==> src/rtl/pht_counter_table.sv <==
`default_nettype none
// ============================================================================
// Module  : pht_counter_table
// Brief   : Pattern-history table of saturating branch counters, cleared by an
//           INIT sweep; optional same-index read/update forwarding is enabled
//           by defining PHT_COUNTER_TABLE_BYPASS_EN.
// Revision: 1.0 - initial release
// ============================================================================
module pht_counter_table #(
    parameter int CTR_W    = 2,
    parameter int IDX_W    = 6,
    parameter int INIT_VAL = 2**(CTR_W-1)-1
) (
    input  logic             clk,
    input  logic             rst_n,
    input  logic             flush,
    output logic             ready,
    input  logic             rd_valid,
    input  logic [IDX_W-1:0] rd_idx,
    output logic             rd_data_valid,
    output logic [CTR_W-1:0] rd_ctr,
    output logic             rd_pred,
    input  logic             upd_valid,
    input  logic [IDX_W-1:0] upd_idx,
    input  logic             upd_taken
);

    localparam int               DEPTH     = 2**IDX_W;
    localparam logic [CTR_W-1:0] c_initVal = CTR_W'(INIT_VAL);
    localparam logic [CTR_W-1:0] c_ctrMax  = {CTR_W{1'b1}};
    localparam logic [CTR_W-1:0] c_ctrMin  = '0;
    localparam logic [IDX_W-1:0] c_lastIdx = {IDX_W{1'b1}};

    typedef enum logic [0:0] {
        ST_INIT = 1'b0,
        ST_RUN  = 1'b1
    } state_t;

    state_t           r_state;
    logic [IDX_W-1:0] r_initPtr;
    logic             r_ready;
    logic             r_rdDataValid;
    logic [CTR_W-1:0] r_rdCtr;
    logic [CTR_W-1:0] r_ctrMem [DEPTH];

    logic             w_updEn;
    logic [CTR_W-1:0] w_updCur;
    logic [CTR_W-1:0] w_updNext;
    logic [CTR_W-1:0] w_rdVal;

    // A flush in the same cycle takes priority, so the update is dropped.
    assign w_updEn  = (r_state == ST_RUN) && upd_valid && !flush;
    assign w_updCur = r_ctrMem[upd_idx];

    always_comb begin
        w_updNext = w_updCur;
        if (upd_taken) begin
            if (w_updCur != c_ctrMax) w_updNext = w_updCur + 1'b1;
        end else begin
            if (w_updCur != c_ctrMin) w_updNext = w_updCur - 1'b1;
        end
    end

`ifdef PHT_COUNTER_TABLE_BYPASS_EN
    assign w_rdVal = (w_updEn && (upd_idx == rd_idx)) ? w_updNext : r_ctrMem[rd_idx];
`else
    assign w_rdVal = r_ctrMem[rd_idx];
`endif

    always_ff @(posedge clk or negedge rst_n) begin
        if (!rst_n) begin
            r_state       <= ST_INIT;
            r_initPtr     <= '0;
            r_ready       <= 1'b0;
            r_rdDataValid <= 1'b0;
            r_rdCtr       <= '0;
        end else if (flush) begin
            r_state       <= ST_INIT;
            r_initPtr     <= '0;
            r_ready       <= 1'b0;
            r_rdDataValid <= 1'b0;
        end else begin
            case (r_state)
                ST_INIT: begin
                    r_rdDataValid <= 1'b0;
                    r_initPtr     <= r_initPtr + 1'b1;
                    if (r_initPtr == c_lastIdx) begin
                        r_state <= ST_RUN;
                        r_ready <= 1'b1;
                    end
                end
                ST_RUN: begin
                    r_rdDataValid <= rd_valid;
                    if (rd_valid) r_rdCtr <= w_rdVal;
                end
                default: begin
                    r_state   <= ST_INIT;
                    r_initPtr <= '0;
                    r_ready   <= 1'b0;
                end
            endcase
        end
    end

    // The array has no reset; the INIT sweep is what clears it.
    always_ff @(posedge clk) begin
        if (r_state == ST_INIT) begin
            r_ctrMem[r_initPtr] <= c_initVal;
        end else if (w_updEn) begin
            r_ctrMem[upd_idx] <= w_updNext;
        end
    end

    assign ready         = r_ready;
    assign rd_data_valid = r_rdDataValid;
    assign rd_ctr        = r_rdCtr;
    assign rd_pred       = r_rdCtr[CTR_W-1];

endmodule
`default_nettype wire
==> config.mk <==
export PLATFORM = ihp-sg13g2
export DESIGN_NAME = pht_counter_table
export DESIGN_NICKNAME = d
export VERILOG_FILES = /design/src/rtl/pht_counter_table.sv
export SDC_FILE = /design/constraint.sdc
export NUM_CORES = 1
export LEC_CHECK = 0
export BUFFER_PORTS_ARGS = -buffer_cell sg13g2_buf_2
export CORE_MARGIN = 30
export CORE_UTILIZATION = 50
export CTS_BUF_LIST = sg13g2_buf_2
export DETAILED_ROUTE_END_ITERATION = 12
export PLACE_DENSITY = 0.67
export SLEW_MARGIN = 20
export SYNTH_ARGS = -nofsm -noshare
export SYNTH_HDL_FRONTEND = slang
export SYNTH_SLANG_ARGS = --single-unit
export TNS_END_PERCENT = 50
==> constraint.sdc <==
create_clock -name clk -period 4.6 [get_ports clk]
set_input_delay 0.92 -clock clk [delete_from_list [all_inputs] [get_ports clk]]
set_output_delay 0.92 -clock clk [all_outputs]
set_load 0.005 [all_outputs]
==> impl_metrics.env, run 1 <==
export IMPL_netlist_area_um2=17900
export IMPL_route_detailed_drc=0
export IMPL_internal_power_mw=1.86
export IMPL_critPathArrivalTime_ns=3.55
export IMPL_worst_setup_path_end_kind="flip-flop"
export IMPL_wl_um=38300
export IMPL_fin_worst_skew_ns=0.0283
export IMPL_place_ws_ns=1.00
export IMPL_min_period_ns=3.23
export IMPL_finalSetupViolCount=0
export IMPL_place_area_um2=17900
export IMPL_ys_seq_area_frac=0.381
export IMPL_hold_violations=0
export IMPL_slew_headroom=0.834
export IMPL_crit_type="in2reg"
export IMPL_cp_max_fo=8
export IMPL_max_stage_delay_ns=0.33
export IMPL_first_global_vias=8395
export IMPL_holdBufCountCts=0
export IMPL_clock_path_buffers=3
export IMPL_max_freq_ghz=0.310
export IMPL_dp_final_hpwl_um=29500
export IMPL_grt_usage=0.0812
export IMPL_post_cts_repair_setup_buffers=0
export IMPL_drt_pass1_iterations=5
export IMPL_cp_slowest_cell="buf_1"
export IMPL_clk_latency_ns=0.46
export IMPL_cts_sinks=139
export IMPL_maxCapViolCount=0
export IMPL_dpl_cell_count=1206
export IMPL_rsz0062_at_grt="no"
export IMPL_netlist_top_cell_by_area="dfrbpq_1"
export IMPL_core_area_um2=34900
export IMPL_ys_ff_latch=139
export IMPL_cts_root_buf="buf_2"
export IMPL_path_cells="buf_2 -> buf_1 -> buf_1 -> mux2_1 -> mux2_1 -> a22oi_1 -> nand3_1 -> buf_1 -> o21ai_1 -> buf_1 -> buf_1 -> buf_1 -> a22oi_1"
export IMPL_cts_tree="done"
export IMPL_io_buffers=22
export IMPL_start_util=0.511
export IMPL_fin_area_um2=18500
export IMPL_worstMarginPinSlew_ns=0.416
export IMPL_cts_buffers=49
export IMPL_die_height_um=249
export IMPL_status="finished, violations left"
export IMPL_powerDensity_nw_per_um2=124
export IMPL_violations="max-fanout violations"
export IMPL_synth_area_top_cells="dfrbpq_1 (38%), mux4_1 (16%), o21ai_1 (6.9%)"
export IMPL_swShare=0.187
export IMPL_wl_per_cell_um=30.2
export IMPL_grt_max_degree=17
export IMPL_grt_pass1_wl_um=58600
export IMPL_drv_fanout=1
export IMPL_dieArea_um2=62000
export IMPL_drtIter0Drc=588
export IMPL_ys_warnings_count=1
export IMPL_hold_path_class="reg2reg"
export IMPL_p_leak_nw=1090
export IMPL_rows=49
export IMPL_cts_resized=0
export IMPL_vias=8484
export IMPL_power_switching_uw=427
export IMPL_cts_max_level=5
export IMPL_final_nets=1275
export IMPL_drt_vias_per_instance=6.70
export IMPL_netlist_instances=1044
export IMPL_dieWidth_um=249
export IMPL_final_core_util=0.528
export IMPL_tapcell_inserted=0
export IMPL_post_synth_cell_area_avg_um2=17.1
export IMPL_final_cells=1266
export IMPL_worst_hold_slack_ns=0.287
export IMPL_clk_pin_slew_worst_paths_ns=0.05
export IMPL_power_mw=2.28
export IMPL_required_ns=4.92
export IMPL_diodes=0
export IMPL_io_pins=23
export IMPL_place_gp_congestion=0.488
export IMPL_yosysTopAreaCellShare=0.381
export IMPL_pwr_share_comb=0.082
export IMPL_synthToLayoutAreaGrowth_pct=3.36
export IMPL_cp_start_kind="primary input"
export IMPL_antenna_found_initial=0
export IMPL_drive_gt1_frac=0.0671
export IMPL_critPathMostFrequentCell="buf_1"
export IMPL_clkPwrFrac=0.238
export IMPL_tns_ns=0
export IMPL_antenna_left=0
export IMPL_slew_violations=0
export IMPL_gr_total_overflow=0
export IMPL_period_share=0.702
export IMPL_seq_power_share=0.680
export IMPL_ir_drop_uv=2310
export IMPL_setup_ws_ns=1.37
export IMPL_synthDistinctLibCells=33
Yosys cell counts:
library cell / instances
inv_1: 67
mux2_2: 1
mux2_1: 20
inv_2: 1
nand2_2: 8
buf_4: 28
nor4_1: 1
nor2_1: 84
mux4_1: 75
nand3b_1: 2
and3_1: 2
a21oi_1: 69
tiehi: 1
and2_1: 15
nand3_1: 69
xor2_1: 3
nor2_2: 1
nand2_1: 132
buf_8: 30
or4_1: 2
xnor2_1: 1
a22oi_1: 66
nor2b_1: 11
buf_2: 26
o21ai_1: 135
buf_1: 30
nand2b_1: 7
dfrbpq_1: 139
nand4_1: 3
or2_1: 2
and4_1: 1
buf_16: 10
a21oi_2: 2
kinds of logic (layout without fill, tap and decap cells):
family          Yosys count  after routing  synth area share
mux                      96             96             0.182
compound gates          272            272             0.145
simple gates            340            340             0.154
other cells               1            128          0.000407
xor+xnor                  4              4           0.00325
buf+inv                 192            287             0.134
flops                   139            139             0.381
final cells by class:
| class | count | area, µm² |
|---|---|---|
| inverter | 68 | 372 |
| multi-input combinational | 712 | 8640 |
| tie | 128 | 929 |
| timing repair buffer | 159 | 1200 |
| clock buffer | 49 | 445 |
| fill | 2016 | 16500 |
| clock inverter | 11 | 59.9 |
| sequential | 139 | 6810 |
worst paths after layout:
check	cells after the start	slack [ns]	endpoint	start
hold reg to reg	2	0.29	rd_ctr[0]	rd_ctr[0]
hold / removal	2	0.29	rd_ctr[0]	rd_ctr[0]
max in group asynchronous	2	3.64	r_initPtr[1]	rst_n
min in group asynchronous	1	0.67	rd_ctr[1]	rst_n
setup / recovery	13	1.37	r_ctrMem[46][0]	upd_idx[2]
setup reg to reg	11	2.21	r_ctrMem[46][0]	r_ctrMem[24][1]
metal layers:
layer	up-vias	routed length, µm	global-route usage
Metal5	-	16	0
Metal4	6	2120	0.00384
Metal3	315	17600	0.133
Metal2	4021	18600	0.194
Metal1	4142	-	-
cells in the final DEF, fill, tap and decap left out, drive strengths merged:
cell,instances
nor2,85
a21oi,71
mux4,75
o21ai,135
nand2b,7
xnor2,1
nand4,3
tiehi,128
buf,208
a22oi,66
and2,15
xor2,3
and3,2
nor4,1
mux2,21
or2,2
nand3b,2
or4,2
inv,79
nand2,140
and4,1
dfrbpq,139
nor2b,11
nand3,69
power groups by stage:
stage / Combinational, mW / Sequential (mW) / Clock (mW)
2_1_floorplan: 0.176 / 1.58 / 0
4_1_cts: 0.183 / 1.55 / 0.543
6_report: 0.187 / 1.55 / 0.543
3_5_place_dp: 0.183 / 1.58 / 0
5_1_grt: 0.197 / 1.55 / 0.604
3_3_place_gp: 0.181 / 1.58 / 0
critical path, delay by kind of cell:
family,cells,cell delay [ns]
multiplexers,2,0.33
AO/OA/AOI/OAI,3,0.44
buffers and inverters,7,1.58
AND/OR/NAND/NOR,1,0.26
sequential cells by signal, indices dropped and copies added, names as in the netlist:
name,flops
ready,1
r_initPtr,6
rd_ctr,2
r_state,1
r_ctrMem,128
rd_data_valid,1
Note: power is estimated with default switching activity, not from simulation.
==> inputs of run 2 (changes only) <==
--- a/config.mk
+++ b/config.mk
@@ -10,7 +10,7 @@
 export CORE_UTILIZATION = 50
 export CTS_BUF_LIST = sg13g2_buf_2
 export DETAILED_ROUTE_END_ITERATION = 12
-export PLACE_DENSITY = 0.67
+export PLACE_DENSITY = 0.7
 export SLEW_MARGIN = 20
 export SYNTH_ARGS = -nofsm -noshare
 export SYNTH_HDL_FRONTEND = slang
==> constraint.sdc (replaced) <==
create_clock -name clk -period 2.7 [get_ports clk]
set_input_delay 0.54 -clock clk [delete_from_list [all_inputs] [get_ports clk]]
set_output_delay 0.54 -clock clk [all_outputs]
set_load 0.005 [all_outputs]
==> run 2 against run 1 <==
  * The run still ends with max-fanout violations unresolved
  * Largest power group unchanged
  * Cell count rose by 1.1%
  * Critical path type unchanged
  * First-iteration DRC count shrank 6.3%
  * Clock skew is 0.0060 ns higher
==> impl_metrics.env, run 2 (synthesized netlist as in run 1, its figures left out) <==
export IMPL_status="finished, violations left"
export IMPL_violations="max-fanout violations"
export IMPL_r2r_slack_ns=0.66
export IMPL_swShare=0.186
export IMPL_hold_violations=0
export IMPL_regMostFlops="r_ctrMem"
export IMPL_finalSetupViolCount=0
export IMPL_critPathBufInv=5
export IMPL_powerDensity_nw_per_um2=208
export IMPL_io_buffers=22
export IMPL_worst_hold_slack_ns=0.287
export IMPL_dieWidth_um=249
export IMPL_wl_per_cell_um=29.6
export IMPL_gr_total_overflow=0
export IMPL_start_util=0.511
export IMPL_final_cell_mix="dfrbpq_1 (139), o21ai_1 (135), nand2_1 (132)"
export IMPL_dp_final_hpwl_um=29200
export IMPL_crit_path_end="r_ctrMem[4][0]"
export IMPL_route_detailed_drc=0
export IMPL_ir_drop_uv=3980
export IMPL_power_mw=3.90
export IMPL_slew_headroom=0.832
export IMPL_drive_gt1_frac=0.0906
export IMPL_cts_sinks=139
export IMPL_crit_type="in2reg"
export IMPL_path_cells="buf_2 -> buf_8 -> buf_4 -> mux4_1 -> nor2_1 -> o21ai_1 -> nand4_1 -> mux2_2 -> o21ai_1 -> buf_2 -> buf_1 -> a22oi_1"
export IMPL_drv_fanout=1
export IMPL_place_gp_congestion=0.491
export IMPL_grt_pass1_wl_um=58000
export IMPL_cp_max_fo=8
export IMPL_core_area_um2=34900
export IMPL_grt_max_degree=17
export IMPL_internal_power_mw=3.17
export IMPL_fin_worst_skew_ns=0.0342
export IMPL_crit_cells=12
export IMPL_slew_violations=0
export IMPL_critPathArrivalTime_ns=2.70
export IMPL_die_height_um=249
export IMPL_clk_pin_slew_worst_paths_ns=0.06
export IMPL_drt_pass1_iterations=4
export IMPL_holdBufCountCts=0
export IMPL_final_core_util=0.536
export IMPL_maxCapViolCount=0
export IMPL_worstMarginPinSlew_ns=0.422
export IMPL_crit_family="buffers and inverters"
export IMPL_final_nets=1289
export IMPL_max_freq_ghz=0.419
export IMPL_diodes=0
export IMPL_clock_path_buffers=3
export IMPL_antenna_found_initial=0
export IMPL_worst_setup_path_end_kind="flip-flop"
export IMPL_io_pins=23
export IMPL_clkPwrFrac=0.236
export IMPL_dieArea_um2=62000
export IMPL_synthToLayoutAreaGrowth_pct=4.96
export IMPL_cp_slowest_cell="o21ai_1"
export IMPL_first_global_vias=8451
export IMPL_vias=8384
export IMPL_reg2regPathDepth=10
export IMPL_min_period_ns=2.39
export IMPL_cts_root_buf="buf_2"
export IMPL_cp_start_kind="primary input"
export IMPL_max_stage_delay_ns=0.34
export IMPL_final_common_cell="dfrbpq_1"
export IMPL_r2r_start="r_state"
export IMPL_fillers=2000
export IMPL_cts_buffers=49
export IMPL_p_leak_nw=1080
export IMPL_clk_latency_ns=0.46
export IMPL_drt_vias_per_instance=6.55
export IMPL_place_ws_ns=-0.119
export IMPL_seq_power_share=0.679
export IMPL_required_ns=3.01
export IMPL_antenna_left=0
export IMPL_power_switching_uw=725
export IMPL_hold_path_class="in2async"
export IMPL_largest_register_ffs=128
export IMPL_rows=49
export IMPL_setup_ws_ns=0.312
export IMPL_cts_tree="done"
export IMPL_worstSetupStartpoint="upd_idx[2]"
export IMPL_r2r_end="r_ctrMem[35][1]"
export IMPL_tapcell_inserted=0
export IMPL_rsz0062_at_grt="no"
export IMPL_cts_max_level=5
export IMPL_grt_usage=0.0805
export IMPL_cts_resized=0
export IMPL_drtIter0Drc=551
export IMPL_pwr_share_comb=0.085
export IMPL_period_share=0.885
export IMPL_wl_um=37900
export IMPL_post_cts_repair_setup_buffers=0
run 2: changes by cell type in the layout (fill, tap and decap cells not counted), sizes merged:
| cell | before | now |
|---|---|---|
| buf | 208 | 222 |
run 2: final cells by class:
cell class,instances,area (µm²),area share
clock inverters,11,59.9,0.00320
tie cells,128,929,0.0496
repair buffers,173,1480,0.0790
multi-input cells,712,8640,0.461
clock buffers,49,445,0.0237
flip-flops and latches,139,6810,0.363
inverters,68,372,0.0198
run 2: per-layer routing:
metal	up-vias	wire, µm	GRT usage
Metal1	4175	-	-
Metal2	3921	18400	0.191
Metal3	286	17600	0.135
Metal4	2	1970	0.00223
Metal5	-	3	0
run 2: how the worst min path moves through the flow:
stage / to / slack (ns) / cells past startpoint
after floorplan: rd_ctr[0] / 0.27 / 2
after global placement: rd_ctr[0] / 0.28 / 2
after detailed placement: rd_ctr[0] / 0.28 / 2
after CTS: rd_ctr[1] / 0.26 / 1
after global routing: rd_ctr[1] / 0.22 / 1
final: rd_ctr[1] / 0.29 / 1
run 2: metrics by stage:
step | setup TNS [ns] | area (µm²) | cells
global placement | -0.158 | 18200 | 1220
detailed placement | -0.984 | 18200 | 1220
finish | 0 | 18700 | 1280
CTS | 0 | 18700 | 1280
floorplan | 0 | 18800 | 1171
global route | 0 | 18700 | 1280
run 2: power groups by stage:
stage | logic, mW | clock network (mW) | registers, mW
after floorplan | 0.300 | 0 | 2.68
after global placement | 0.323 | 0 | 2.69
after detailed placement | 0.325 | 0 | 2.69
after CTS | 0.326 | 0.917 | 2.65
final | 0.332 | 0.921 | 2.65
after global routing | 0.352 | 1.02 | 2.64
run 2: worst reg2reg max path, stage by stage, from the launching register on:
cell	delay, ns
dfrbpq_1	0.24
nand3b_1	0.25
buf_1	0.19
buf_1	0.19
mux2_1	0.18
and2_1	0.25
buf_1	0.24
nand2_1	0.15
nor2_1	0.08
o21ai_1	0.06
o21ai_1	0.08
==> inputs of run 3 (changes only) <==
--- a/config.mk
+++ b/config.mk
@@ -6,6 +6,7 @@
 export NUM_CORES = 1
 export LEC_CHECK = 0
 export BUFFER_PORTS_ARGS = -buffer_cell sg13g2_buf_2
+export CORE_ASPECT_RATIO = 1.4
 export CORE_MARGIN = 30
 export CORE_UTILIZATION = 50
 export CTS_BUF_LIST = sg13g2_buf_2
==> run 3 against run 2 <==
  * The flow still finishes with violations (max-fanout violations)
  * Global-route usage grew 0.55 points
  * Clock skew shrank 0.0076 ns
  * Count of clock-buffer cells in the layout is the same
  * Sequential share of layout area grew 0.20 points
  * Sequential power is essentially flat
  * Via count grew 5.6%
  * First-iteration DRC count grew 36%
  * Critical path depth shrank 2
  * Power grew 0.15%
  * Non-clock buffer count shrank 1
  * Wire length grew 6.6%
  * Flip-flop and latch count is the same
==> impl_metrics.env, run 3 (synthesized netlist as in run 1, its figures left out) <==
export IMPL_min_path_cells=3
export IMPL_finalSetupViolCount=0
export IMPL_drtIter0Drc=752
export IMPL_largest_register_ffs=128
export IMPL_powerDensity_nw_per_um2=210
export IMPL_drt_vias_per_instance=6.92
export IMPL_clock_path_buffers=3
export IMPL_holdBufCountCts=0
export IMPL_slew_violations=0
export IMPL_status="finished, violations left"
export IMPL_worstMarginPinSlew_ns=0.425
export IMPL_vias=8856
export IMPL_slew_headroom=0.831
export IMPL_multi_input_area_um2=8640
export IMPL_die_height_um=284
export IMPL_drive_gt1_frac=0.0844
export IMPL_ir_drop_uv=2890
export IMPL_maxCapViolCount=0
export IMPL_p_leak_nw=1120
export IMPL_drt_pass1_iterations=5
export IMPL_dieWidth_um=220
export IMPL_wl_per_cell_um=31.6
export IMPL_fin_worst_skew_ns=0.0266
export IMPL_dp_final_hpwl_um=31300
export IMPL_violations="max-fanout violations"
export IMPL_min_period_ns=2.18
export IMPL_route_detailed_drc=0
export IMPL_first_global_vias=8286
export IMPL_dieArea_um2=62300
export IMPL_start_util=0.502
export IMPL_tns_ns=0
export IMPL_cts_max_level=5
export IMPL_tapcell_inserted=0
export IMPL_clk_latency_ns=0.46
export IMPL_core_area_um2=35500
export IMPL_grt_max_degree=17
export IMPL_cts_resized=0
export IMPL_place_gp_congestion=0.518
export IMPL_crit_type="in2reg"
export IMPL_io_buffers=22
export IMPL_rows=59
export IMPL_hold_violations=0
export IMPL_required_ns=3.02
export IMPL_regMostFlops="r_ctrMem"
export IMPL_final_common_cell="dfrbpq_1"
export IMPL_period_share=0.809
export IMPL_final_cells=1279
export IMPL_cts_sinks=139
export IMPL_grt_usage=0.0860
export IMPL_final_nets=1288
export IMPL_grt_pass1_wl_um=61000
export IMPL_hold_path_class="in2reg"
export IMPL_final_cell_mix="dfrbpq_1 (139), o21ai_1 (135), nand2_1 (132)"
export IMPL_diodes=0
export IMPL_antenna_left=0
export IMPL_post_cts_repair_setup_buffers=0
export IMPL_cp_start_kind="primary input"
export IMPL_cts_buffers=49
export IMPL_dpl_cell_count=1219
export IMPL_cts_root_buf="buf_2"
export IMPL_drv_fanout=1
export IMPL_worst_setup_path_end_kind="flip-flop"
export IMPL_reg2regPathDepth=9
export IMPL_gr_total_overflow=0
export IMPL_critPathArrivalTime_ns=2.51
export IMPL_io_pins=23
export IMPL_synthToLayoutAreaGrowth_pct=4.38
export IMPL_max_freq_ghz=0.458
export IMPL_wl_um=40500
export IMPL_rsz0062_at_grt="no"
export IMPL_cp_max_fo=8
export IMPL_cts_tree="done"
export IMPL_antenna_found_initial=0
export IMPL_fillers=2038
export IMPL_seqCellArea_um2=6810
export IMPL_clk_pin_slew_worst_paths_ns=0.06
-- run 3: cell count changes in the layout (fill, tap and decap cells not counted), sizes merged --
| cell | change |
|---|---|
| buf | -1 |
-- run 3: layout make-up --
type                       count  share of cell area
clock buffer                  49              0.0239
clock inverter                11             0.00321
inverter                      68              0.0200
multi-input combinational    712               0.464
sequential                   139               0.365
tie                          128              0.0498
timing repair buffer         172              0.0739
-- run 3: worst paths after layout --
kind,slack (ns),startpoint,to
worst max-delay path,0.52,upd_idx[2],r_ctrMem[29][1]
worst min-delay path,0.27,rd_valid,rd_data_valid
worst max register to register,0.56,r_state,r_ctrMem[14][1]
worst min register to register,0.30,rd_ctr[0],rd_ctr[0]
max in group asynchronous,2.14,rst_n,rd_ctr[0]
min in group asynchronous,0.30,rst_n,ready
-- run 3: stage by stage --
| stage | utilization | setup slack, ns | area, µm² | power, mW | hold WS [ns] |
|---|---|---|---|---|---|
| after floorplan | - | 0.840 | 18800 | 2.98 | 0.270 |
| after global placement | 0.510 | 0.179 | 18100 | 3.01 | 0.273 |
| after detailed placement | 0.510 | 0.126 | 18100 | 3.01 | 0.289 |
| after global routing | 0.524 | 0.433 | 18600 | 4.01 | 0.208 |
| final | 0.524 | 0.516 | 18600 | 3.90 | 0.271 |
| after CTS | 0.524 | 0.569 | 18600 | 3.89 | 0.258 |
-- run 3: report_power, final --
part           switching (mW)  internal (mW)  total [mW]
clock                   0.560          0.370       0.931
combinational           0.170          0.158       0.328
sequential            0.00717           2.64        2.65
-- run 3: per-layer routing --
| layer | wire (µm) | track usage | share of wire |
|---|---|---|---|
| Metal3 | 15400 | 0.114 | 0.38 |
| Metal2 | 21000 | 0.234 | 0.52 |
| Metal4 | 3940 | 0.00961 | 0.097 |
| Metal5 | 84 | 0 | 0.0021 |
-- run 3: worst max-delay path, stage by stage --
cell     delay, ns
buf_2         0.14
buf_1         0.21
mux4_1        0.28
mux4_1        0.20
a22oi_1       0.09
nand3_1       0.26
a21oi_1       0.28
buf_2         0.22
buf_2         0.18
o21ai_1       0.09
